[src/rtl/uart_boot_loader_if.sv]
// Byte-side UART signals and word-side DMA port of the boot loader.
// The master modport is the loader; the slave modport is its environment.
interface uart_boot_loader_if;
   logic        rx_ready;
   logic [7:0]  rdata;
   logic        tx_busy;
   logic        tx_start;
   logic [7:0]  sdata;
   logic        instr_ready;
   logic        mem_ready;
   logic [31:0] data;
   logic        program_loaded;

   modport master (
      input  rx_ready, rdata, tx_busy,
      output tx_start, sdata, instr_ready, mem_ready, data, program_loaded
   );

   modport slave (
      output rx_ready, rdata, tx_busy,
      input  tx_start, sdata, instr_ready, mem_ready, data, program_loaded
   );
endinterface

[src/rtl/uart_boot_loader.sv]
// Assembles UART bytes into little-endian words: a count word, then that many
// instruction words, a one-byte load acknowledge, then input-data words forever.
module uart_boot_loader #(
   parameter int unsigned MAX_INSTR = 256,
   parameter logic [7:0]  ACK_BYTE  = 8'hAA
) (
   input logic             clock,
   input logic             reset,
   uart_boot_loader_if.master bus
);
   typedef enum logic [1:0] {S_SIZE, S_INSTR, S_ACK, S_DATA} state_t;

   state_t      state_reg, state_next;
   logic [1:0]  byte_idx_reg, byte_idx_next;
   logic [23:0] shift_reg, shift_next;
   logic [31:0] data_reg, data_next;
   logic [31:0] remaining_reg, remaining_next;
   logic [31:0] emitted_reg, emitted_next;
   logic        instr_ready_reg, instr_ready_next;
   logic        mem_ready_reg, mem_ready_next;
   logic        tx_start_reg, tx_start_next;
   logic [7:0]  sdata_reg, sdata_next;
   logic        word_done;
   logic [31:0] word;

   // Earlier bytes sit in shift_reg with byte 0 lowest once three have arrived.
   assign word = {bus.rdata, shift_reg};

   always_ff @(posedge clock or negedge reset) begin
      if (!reset) begin
         state_reg       <= S_SIZE;
         byte_idx_reg    <= 2'd0;
         shift_reg       <= 24'd0;
         data_reg        <= 32'd0;
         remaining_reg   <= 32'd0;
         emitted_reg     <= 32'd0;
         instr_ready_reg <= 1'b0;
         mem_ready_reg   <= 1'b0;
         tx_start_reg    <= 1'b0;
         sdata_reg       <= 8'd0;
      end else begin
         state_reg       <= state_next;
         byte_idx_reg    <= byte_idx_next;
         shift_reg       <= shift_next;
         data_reg        <= data_next;
         remaining_reg   <= remaining_next;
         emitted_reg     <= emitted_next;
         instr_ready_reg <= instr_ready_next;
         mem_ready_reg   <= mem_ready_next;
         tx_start_reg    <= tx_start_next;
         sdata_reg       <= sdata_next;
      end
   end

   always_comb begin
      state_next       = state_reg;
      byte_idx_next    = byte_idx_reg;
      shift_next       = shift_reg;
      data_next        = data_reg;
      remaining_next   = remaining_reg;
      emitted_next     = emitted_reg;
      instr_ready_next = 1'b0;
      mem_ready_next   = 1'b0;
      tx_start_next    = 1'b0;
      sdata_next       = sdata_reg;
      word_done        = 1'b0;

      if (bus.rx_ready) begin
         if (byte_idx_reg == 2'd3) begin
            word_done     = 1'b1;
            data_next     = word;
            byte_idx_next = 2'd0;
         end else begin
            shift_next    = {bus.rdata, shift_reg[23:8]};
            byte_idx_next = byte_idx_reg + 2'd1;
         end
      end

      case (state_reg)
         S_SIZE: begin
            if (word_done) begin
               remaining_next = word;
               emitted_next   = 32'd0;
               state_next     = (word == 32'd0) ? S_ACK : S_INSTR;
            end
         end
         S_INSTR: begin
            if (word_done) begin
               remaining_next = remaining_reg - 32'd1;
               // Words past the code segment capacity are swallowed.
               if (emitted_reg < MAX_INSTR) begin
                  instr_ready_next = 1'b1;
                  emitted_next     = emitted_reg + 32'd1;
               end
               if (remaining_reg == 32'd1) begin
                  state_next = S_ACK;
               end
            end
         end
         S_ACK: begin
            mem_ready_next = word_done;
            if (!bus.tx_busy) begin
               tx_start_next = 1'b1;
               sdata_next    = ACK_BYTE;
               state_next    = S_DATA;
            end
         end
         S_DATA: begin
            mem_ready_next = word_done;
         end
         default: begin
            state_next = S_SIZE;
         end
      endcase
   end

   assign bus.tx_start       = tx_start_reg;
   assign bus.sdata          = sdata_reg;
   assign bus.instr_ready    = instr_ready_reg;
   assign bus.mem_ready      = mem_ready_reg;
   assign bus.data           = data_reg;
   assign bus.program_loaded = (state_reg == S_DATA);
endmodule

[src/flat_wrapper.sv]
// flat-port wrapper written by rule: the top's interface ports become plain ports
module uart_boot_loader_flat 
#(
   parameter int unsigned MAX_INSTR = 256,
   parameter logic [7:0]  ACK_BYTE  = 8'hAA
)
  (clock, reset, bus_rx_ready, bus_rdata, bus_tx_busy, bus_tx_start, bus_sdata, bus_instr_ready, bus_mem_ready, bus_data, bus_program_loaded);
  uart_boot_loader_if bus_i ();
  input logic clock;
  input logic reset;
  input wire logic [$bits(bus_i.rx_ready)-1:0] bus_rx_ready;
  input wire logic [$bits(bus_i.rdata)-1:0] bus_rdata;
  input wire logic [$bits(bus_i.tx_busy)-1:0] bus_tx_busy;
  output wire logic [$bits(bus_i.tx_start)-1:0] bus_tx_start;
  output wire logic [$bits(bus_i.sdata)-1:0] bus_sdata;
  output wire logic [$bits(bus_i.instr_ready)-1:0] bus_instr_ready;
  output wire logic [$bits(bus_i.mem_ready)-1:0] bus_mem_ready;
  output wire logic [$bits(bus_i.data)-1:0] bus_data;
  output wire logic [$bits(bus_i.program_loaded)-1:0] bus_program_loaded;
  assign bus_i.rx_ready = bus_rx_ready;
  assign bus_i.rdata = bus_rdata;
  assign bus_i.tx_busy = bus_tx_busy;
  assign bus_tx_start = bus_i.tx_start;
  assign bus_sdata = bus_i.sdata;
  assign bus_instr_ready = bus_i.instr_ready;
  assign bus_mem_ready = bus_i.mem_ready;
  assign bus_data = bus_i.data;
  assign bus_program_loaded = bus_i.program_loaded;
  uart_boot_loader #(.MAX_INSTR(MAX_INSTR), .ACK_BYTE(ACK_BYTE)) u_core (.clock(clock), .reset(reset), .bus(bus_i));
endmodule
[config.mk]
export PLATFORM = asap7
export DESIGN_NAME = uart_boot_loader_flat
export DESIGN_NICKNAME = d
export VERILOG_FILES = /design/src/rtl/uart_boot_loader_if.sv /design/src/rtl/uart_boot_loader.sv /design/src/flat_wrapper.sv
export SDC_FILE = /design/constraint.sdc
export NUM_CORES = 1
export LEC_CHECK = 0
export ABC_AREA = 1
export BUFFER_PORTS_ARGS = -buffer_cell BUFx2_ASAP7_75t_R
export CAP_MARGIN = 25
export CORE_ASPECT_RATIO = 2
export CORE_MARGIN = 2
export CORE_UTILIZATION = 25
export CORNER = BC
export DETAILED_ROUTE_END_ITERATION = 8
export SETUP_SLACK_MARGIN = 5.0
export SYNTH_ARGS = -nofsm -noshare
export SYNTH_HDL_FRONTEND = slang
export SYNTH_SLANG_ARGS = --single-unit
[constraint.sdc]
# times in ps, capacitances in fF
create_clock -name clock -period 410 [get_ports clock]
set_input_delay 20.5 -clock clock [delete_from_list [all_inputs] [get_ports clock]]
set_output_delay 20.5 -clock clock [all_outputs]
set_load 1 [all_outputs]
==> results of run 1 <==
[per-stage QoR]
| stage | hold slack, ps | utilization |
|---|---|---|
| 3_3_place_gp | 36.6 | 0.288 |
| 2_1_floorplan | 3.60 | - |
| 6_report | 4.52 | 0.311 |
| 3_5_place_dp | 36.8 | 0.289 |
| 5_1_grt | 2.16 | 0.311 |
| 4_1_cts | 2.00 | 0.311 |
[per-layer routing]
metal	share of wire	GRT usage	vias to the layer above
M6	0	0	0
M4	0.053	0.0130	49
M1	-	-	2711
M5	0.036	0.0190	0
M3	0.57	0.114	241
M7	0	0	-
M2	0.34	0.0912	4077
[cells by family after synthesis]
| group | share of synthesized area |
|---|---|
| and+or+nand+nor | 0.290 |
| other | 0.000832 |
| xor gates and xnor gates | 0.0183 |
| AOI/OAI and AO/OA | 0.161 |
| buffers and inverters | 0.0681 |
| DFF | 0.462 |
[placed cells by master (no fill, tap or decap), types with 5 or more instances in the layout]
cell           n
TIEHIx1      128
INVx1         97
INVx5          7
AND2x2        15
AND3x1        13
OA21x2         8
OAI21x1       31
NAND2x1      114
BUFx3          7
BUFx2         80
NOR2x1       155
DFFASRHQNx1  128
BUFx16f       16
XNOR2x2        5
AOI21x1       14
XOR2x2         7
OAI22x1       13
NOR3x1         6
AND4x1         7
AO21x1        97
NAND3x1       12
[worst register-to-register path, stage delays in order (launching register included)]
cell         delay (ps)
DFFASRHQNx1          61
INVx2                22
NOR2x1               26
INVx1                51
BUFx6f               41
BUFx3                26
AO21x1               20
OAI22x1              10
[power groups by stage]
stage | combinational [mW] | clock (mW) | sequential [mW]
final | 1.02 | 0.674 | 0.950
after global routing | 1.08 | 0.699 | 0.965
after CTS | 1.03 | 0.683 | 0.953
after detailed placement | 1.01 | 0 | 0.959
after global placement | 1.01 | 0 | 0.959
after floorplan | 0.865 | 0 | 0.907
[synth_stat cells, types with 8 or more instances]
library cell,count,area share
BUFx2,32,0.022
OAI21x1,31,0.034
AO21x1,97,0.081
OAI22x1,13,0.018
NAND2x1,114,0.095
DFFASRHQNx1,128,0.46
AND3x1,13,0.011
INVx1,97,0.040
NAND3x1,12,0.018
OA21x2,8,0.0078
AOI21x1,14,0.016
NOR2x1,155,0.13
AND2x2,15,0.012
[repair_timing]
item                                   in CTS  in global routing
setup buffers                               0                  0
endpoints found under the hold margin      74                  5
gates resized for setup                     0                  0
hold buffers                               29                  1
[worst max-delay path by stage]
stage	startpoint	endpoint	slack, ps	cells after the start
floorplan	u_core.remaining_reg[0]	u_core.remaining_reg[9]	189	7
global placement	u_core.state_reg[1]	u_core.emitted_reg[27]	131	6
detailed placement	u_core.state_reg[1]	u_core.remaining_reg[15]	144	7
CTS	u_core.byte_idx_reg[0]	u_core.remaining_reg[15]	139	8
global route	u_core.state_reg[1]	u_core.remaining_reg[15]	127	7
finish	u_core.state_reg[1]	u_core.remaining_reg[15]	136	7
[cell type report]
class | instances | area, µm² | area share
Timing Repair Buffer | 91 | 7.03 | 0.0547
Clock buffer | 19 | 5.72 | 0.0445
Inverter | 100 | 4.42 | 0.0344
Multi-Input combinational cell | 508 | 49.3 | 0.384
Tap cell | 212 | 6.18 | 0.0482
Tie cell | 132 | 5.77 | 0.0450
Clock inverter | 13 | 1.41 | 0.0110
Sequential cell | 128 | 48.5 | 0.378
==> metrics.txt, run 1 <==
Distinct cells, synth 30; Top FF cell, synth DFFASRHQNx1; Fin. Hold Viols 0; first-pass GRT wire length 3730 µm; worst path cell trace INVx2, NOR2x1, INVx1, BUFx6f, BUFx3, AO21x1, OAI22x1; CTS tree done; GRT Overall Usage 0.0494; Gate power share 0.387; Worst Slack Setup Final 136 ps; Hold Crit Class in2async; Clk pin slew, worst setup/hold paths 11 ps; die footprint 610 µm²; critical path fanouts, max 24; clk buf depth 2; VDD IR max 0.00541 V; Vias 7,078; flops & latches, synth 128; Area Growth Syn to Fin 22.2%; R2R Setup Slk 136 ps; Cell Int Power 1.57 mW; fin crit share 0.669; Async SR Flop Fraction 1.00; Sw Pwr 1.08 mW; crit path buf inv count 4; share of layout cells above drive strength 1 0.166; DRT Pass-1 Iters 3; Max-Cap Viols 0; sequential area share after synthesis 0.462; syn avg cell area 0.136 µm²; dpl cell area 119 µm²; CP max stage delay 61 ps; RSZ-0062 raised after global routing no; row count 106; Antenna Cells 0; Pleak 58.2 nW; Core ar. 413 µm²; Num CTS Buffers 17; Synth warnings 1; setup TNS 0 ps; post-layout instance area 128 µm²; M3 WL post-DR 1400 µm; pwr dens 20,600 mW/mm²; worst rel slew slack 0.460; Syn Inst Count 774; Vert. Die Dim 33.0 µm; Final nets 990; Setup crit start kind flop; DR iter-0 viols 157; Crit Path Class reg2reg; DR DRC count 0; crit end category flop; RR Endpoint u_core.remaining_reg[15]; Place WS 144 ps; largest net degree at the start of global routing 70; status finished, final reports clean; wire per inst 2.03 µm; fill cell count 1,958; Die Span X 18.5 µm; M4 wire length 130 µm; Crit Reg-Reg Startpoint u_core.state_reg[1]; Critical Path AT 316 ps; r2r worst-path depth 7; clock power share 0.254; I/O Pins 56; worst slew pin tran 173 ps; fin. max-slew vios 0; clock tree sinks 128; vias in the first global route 6,717; overall routed net length 2440 µm; HPWL Detailed 1810 µm; Worst Path Required 451 ps; Routed Antenna Nets 0; H-tree levels 4; minimum clock period 274 ps; Crit path max-delay family buffers and inverters; DR vias/cell 5.88; routability congestion estimate 0.570; number of port buffers 51; f_max 3640 MHz; final setup violation count 0; Synth Cell Area 105 µm²; final setup skew 8.27 ps; clock latency on the worst-skew pair 63 ps; DRT M2 WL 822 µm; Slowest-stage cell, CP DFFASRHQNx1; Final Power 2.65 mW; placed cells 1,141; Initial Util 0.255; Sw Ratio 0.406; global route total overflow 0; Sequential Power Share 0.359; Non-Filler Instances 1,203; CTS Root Buffer Type BUFx8
No activity file was read; power rests on OpenSTA's default activity.
==> run 2, diff against run 1 <==
==> constraint.sdc (replaced) <==
# times in ps, capacitances in fF
create_clock -name clock -period 230 [get_ports clock]
set_input_delay 11.5 -clock clock [delete_from_list [all_inputs] [get_ports clock]]
set_output_delay 11.5 -clock clock [all_outputs]
set_load 1 [all_outputs]
==> run 2 against run 1 <==
  * First-iteration DRC count shrank 0.64%
  * Global-route usage grew 0.18 points
  * Clock power grew 85%
  * Maximum frequency grew 26%
  * Count of clock-buffer cells in the layout grew 6
  * Sequential share of layout area shrank 0.94 points
  * Cell area grew 2.5%
  * Clock skew grew 0.42 ps
  * Via count grew 1.0%
  * Sequential power grew 74%
  * Critical path depth grew 1
==> metrics.txt, run 2 (same netlist as run 1, synthesis figures left out) <==
clock latency on the worst-skew pair 62 ps; worst slew pin tran 118 ps; Util after Layout 0.319; DR iter-0 viols 156; post-layout instance area 132 µm²; VDD IR max 0.00913 V; number of port buffers 51; clock tree sinks 128; Vias 7,149; Non-Filler Instances 1,237; Worst Path Required 271 ps; crit end category flop; Initial Util 0.255; M3 WL post-DR 1440 µm; placed cells 1,168; critical path fanouts, max 5; wire per inst 2.02 µm; f_max 4600 MHz; global route total overflow 0; die footprint 610 µm²; clk buf depth 2; Die Span X 18.5 µm; DRT M2 WL 843 µm; pwr dens 37,100 mW/mm²; DR DRC count 0; Pleak 61.5 nW; GRT Overall Usage 0.0512; CTS Root Buffer Type BUFx8; Crit Path Class reg2reg; most frequent cells in the layout 154 x NOR2x1, 128 x DFFASRHQNx1, 128 x TIEHIx1; overall routed net length 2490 µm; worst rel slew slack 0.630; Fin. Hold Viols 0; minimum clock period 217 ps; CTS tree done; DR vias/cell 5.78; Area Growth Syn to Fin 25.3%; most common cell after layout, fill and taps aside NOR2x1; row count 106; Num CTS Buffers 17; Routed Antenna Nets 0; first-pass GRT wire length 3890 µm; dpl cell area 122 µm²; Antenna Cells 0; Core ar. 413 µm²; H-tree levels 4; routability congestion estimate 0.557; Clk pin slew, worst setup/hold paths 9 ps; fin. max-slew vios 0; Worst Slack Setup Final 12.5 ps; setup TNS 0 ps; Max-Cap Viols 0; vias in the first global route 6,988; I/O Pins 56; fin crit share 0.945; Final nets 1,024; DRT Pass-1 Iters 4; Critical Path AT 258 ps; final setup skew 8.69 ps; HPWL Detailed 1910 µm; final setup violation count 0; Hold Crit Class in2async; RSZ-0062 raised after global routing no; largest net degree at the start of global routing 41; post-CTS setup buffer count 0; share of layout cells above drive strength 1 0.195; M4 wire length 134 µm; Setup crit start kind flop; Vert. Die Dim 33.0 µm; status finished, final reports clean; Place WS 20.0 ps
## run 2: metal layers
layer	share of wire	track usage	vias up
M7	0	0	-
M6	0	0	0
M5	0.032	0.0178	0
M4	0.054	0.0130	50
M3	0.58	0.121	270
M2	0.34	0.0940	4050
M1	-	-	2779
## run 2: where the power goes
group | switching [mW] | total [mW] | internal [mW]
clock | 0.410 | 1.25 | 0.838
sequential | 0.372 | 1.65 | 1.28
combinational | 1.13 | 1.99 | 0.860
total | 1.91 | 4.89 | 2.98
## run 2: area by class of cell
cell class	count	area, µm²
fill	1965	281
multi-input combinational	508	49.4
sequential	128	48.5
timing repair buffer	125	10.1
clock buffer	25	6.68
tap	212	6.18
tie	132	5.77
inverter	100	4.42
clock inverter	7	0.554
## run 2: final timing paths
path,endpoint,from,cells after the start,slack (ps)
hold / removal,u_core.remaining_reg[24],reset,5,0.05
setup reg to reg,u_core.remaining_reg[20],u_core.remaining_reg[11],8,13
min in group clock,u_core.remaining_reg[24],bus_rdata[0],5,2
max in group asynchronous,u_core.bus.data[26],reset,5,175
setup / recovery,u_core.remaining_reg[20],u_core.remaining_reg[11],8,13
hold reg to reg,u_core.emitted_reg[14],u_core.emitted_reg[14],1,40
## run 2: timing repair
item                                    4_1_cts  5_1_grt
hold buffers                                 35        2
endpoints found under the setup margin        0        1
hold endpoints to repair                     68        2
gates resized for setup                       0        1
## run 2: critical path: stages, from the launching register on
cell and delay (ps):
DFFASRHQNx1 49, NAND2x1 27, NOR2x1 27, NAND2x1 22
NOR2x1 20, NAND2x1 16, AND2x2 16, NOR2x1 9
OAI21x1 9
## run 2: stage by stage
step | total power [mW] | hold WS (ps)
after floorplan | 3.16 | -5.40
after global placement | 3.61 | 27.0
after detailed placement | 3.63 | 27.0
after CTS | 4.92 | 0.120
after global routing | 5.06 | 0.575
final | 4.89 | 0.0503
==> run 3, diff against run 2 <==
--- a/config.mk
+++ b/config.mk
@@ -12,7 +12,9 @@
 export CORE_MARGIN = 2
 export CORE_UTILIZATION = 25
 export CORNER = BC
+export CTS_CLUSTER_SIZE = 28
 export DETAILED_ROUTE_END_ITERATION = 8
+export PLACE_DENSITY = 0.48
 export SETUP_SLACK_MARGIN = 5.0
 export SYNTH_ARGS = -nofsm -noshare
 export SYNTH_HDL_FRONTEND = slang
==> run 3 against run 2 <==
  * Via count up 2.6%
  * Setup slack better by 2.8 ps
  * Maximum frequency up 1.3%
  * Sequential share of layout area down 0.25 points
  * Cell count up 0.81%
  * Critical path type unchanged
==> metrics.txt, run 3 (same netlist as run 1, synthesis figures left out) <==
Vias 7,338; Critical Path AT 260 ps; DR vias/cell 5.88; Crit Path Class reg2reg; final setup skew 8.39 ps; M4 wire length 130 µm; VDD IR max 0.00885 V; CTS Root Buffer Type BUFx8; GRT Overall Usage 0.0560; fin. max-slew vios 0; WP depth 8; Crit path max-delay family simple AND/OR/NAND/NOR gates; Final nets 1,035; clock latency on the worst-skew pair 64 ps; global route total overflow 0; wire per inst 2.21 µm; post-cts resize count 0; row count 106; Top Layer Used M5; most frequent cells in the layout 155 x NOR2x1, 128 x DFFASRHQNx1, 128 x TIEHIx1; Initial Util 0.255; r2r worst-path depth 8; post-CTS setup buffer count 0; Setup crit start kind flop; Die Span X 18.5 µm; first-pass GRT wire length 4080 µm; cts hold-fix bufs 39; crit end category flop; RSZ-0062 raised after global routing no; f_max 4660 MHz; Worst Slack Setup Final 15.3 ps; number of port buffers 51; minimum clock period 215 ps; worst slew pin tran 105 ps; Slowest-stage cell, CP DFFASRHQNx1; Max-Cap Viols 0; vias in the first global route 6,911; setup TNS 0 ps; worst path cell trace NAND2x1, NOR2x1, NAND2x1, NOR2x1, NAND2x1, AND2x2, NOR2x1, OAI21x1; Clk pin slew, worst setup/hold paths 9 ps; clk buf depth 2; worst rel slew slack 0.673; I/O Pins 56; Hold Crit Class in2async; HPWL Detailed 2130 µm; Area Growth Syn to Fin 26.1%; Vert. Die Dim 33.0 µm; footprint of the multi-input gates 49.3 µm²; DRT M2 WL 827 µm; clock tree sinks 128; largest net degree at the start of global routing 41; Pleak 62.3 nW; fin crit share 0.933; final setup violation count 0; Worst Path Required 276 ps; status finished, final reports clean; most common cell after layout, fill and taps aside NOR2x1; Num CTS Buffers 17; die footprint 610 µm²; DR DRC count 0; H-tree levels 4; Util after Layout 0.321; M3 WL post-DR 1690 µm; critical path fanouts, max 5; Fin. Hold Viols 0; CTS tree done; fill cell count 1,987; Place WS 16.1 ps; pwr dens 37,500 mW/mm²; DRT Pass-1 Iters 3; Core ar. 413 µm²; routability congestion estimate 0.630; Antenna Cells 0; CP max stage delay 57 ps; overall routed net length 2760 µm; share of layout cells above drive strength 1 0.202; DR iter-0 viols 100; crit path buf inv count 0; Routed Antenna Nets 0; Reg area 48.5 µm²
## run 3: metal layers
layer,vias to the layer above,GRT usage
M3,231,0.140
M2,4254,0.0894
M1,2800,-
M4,53,0.0158
M5,0,0.0213
M7,-,0
M6,0,0
## run 3: area by class of cell
cell class              count  area share
flip-flops and latches    128       0.366
clock inverters             6     0.00385
tie cells                 132      0.0436
multi-input cells         508       0.372
inverters                 100      0.0333
clock buffers              25      0.0511
repair buffers            136      0.0833
well taps                 212      0.0466
## run 3: worst min-delay path, cell delays in order
cell	delay, ps
BUFx2	10
BUFx2	11
BUFx2	11
BUFx3	15
BUFx3	28
## run 3: worst paths after layout
kind | startpoint | endpoint | slack (ps)
max | u_core.remaining_reg[13] | u_core.remaining_reg[23] | 15
min reg2reg | u_core.emitted_reg[8] | u_core.emitted_reg[8] | 40
max in group asynchronous | reset | u_core.remaining_reg[4] | 139
max reg2reg | u_core.remaining_reg[13] | u_core.remaining_reg[23] | 15
min in group clock | bus_rdata[3] | u_core.shift_reg[19] | 4
min | reset | u_core.remaining_reg[23] | 3
## run 3: power breakdown
part | switching, mW | internal [mW] | leakage [nW]
Clock | 0.412 | 0.850 | 7.08
Sequential | 0.353 | 1.28 | 14.3
Combinational | 1.18 | 0.892 | 40.9
Total | 1.94 | 3.02 | 62.3
## run 3: through the flow
step / area [µm²] / power (mW) / cells / hold WS [ps]
2_1_floorplan: 111 / 3.16 / 904 / -5.40
3_3_place_gp: 122 / 3.69 / 1175 / 20.8
3_5_place_dp: 122 / 3.70 / 1175 / 19.8
4_1_cts: 132 / 5.02 / 1245 / 0.0488
5_1_grt: 133 / 5.15 / 1247 / 1.81
6_report: 133 / 4.97 / 1247 / 3.17
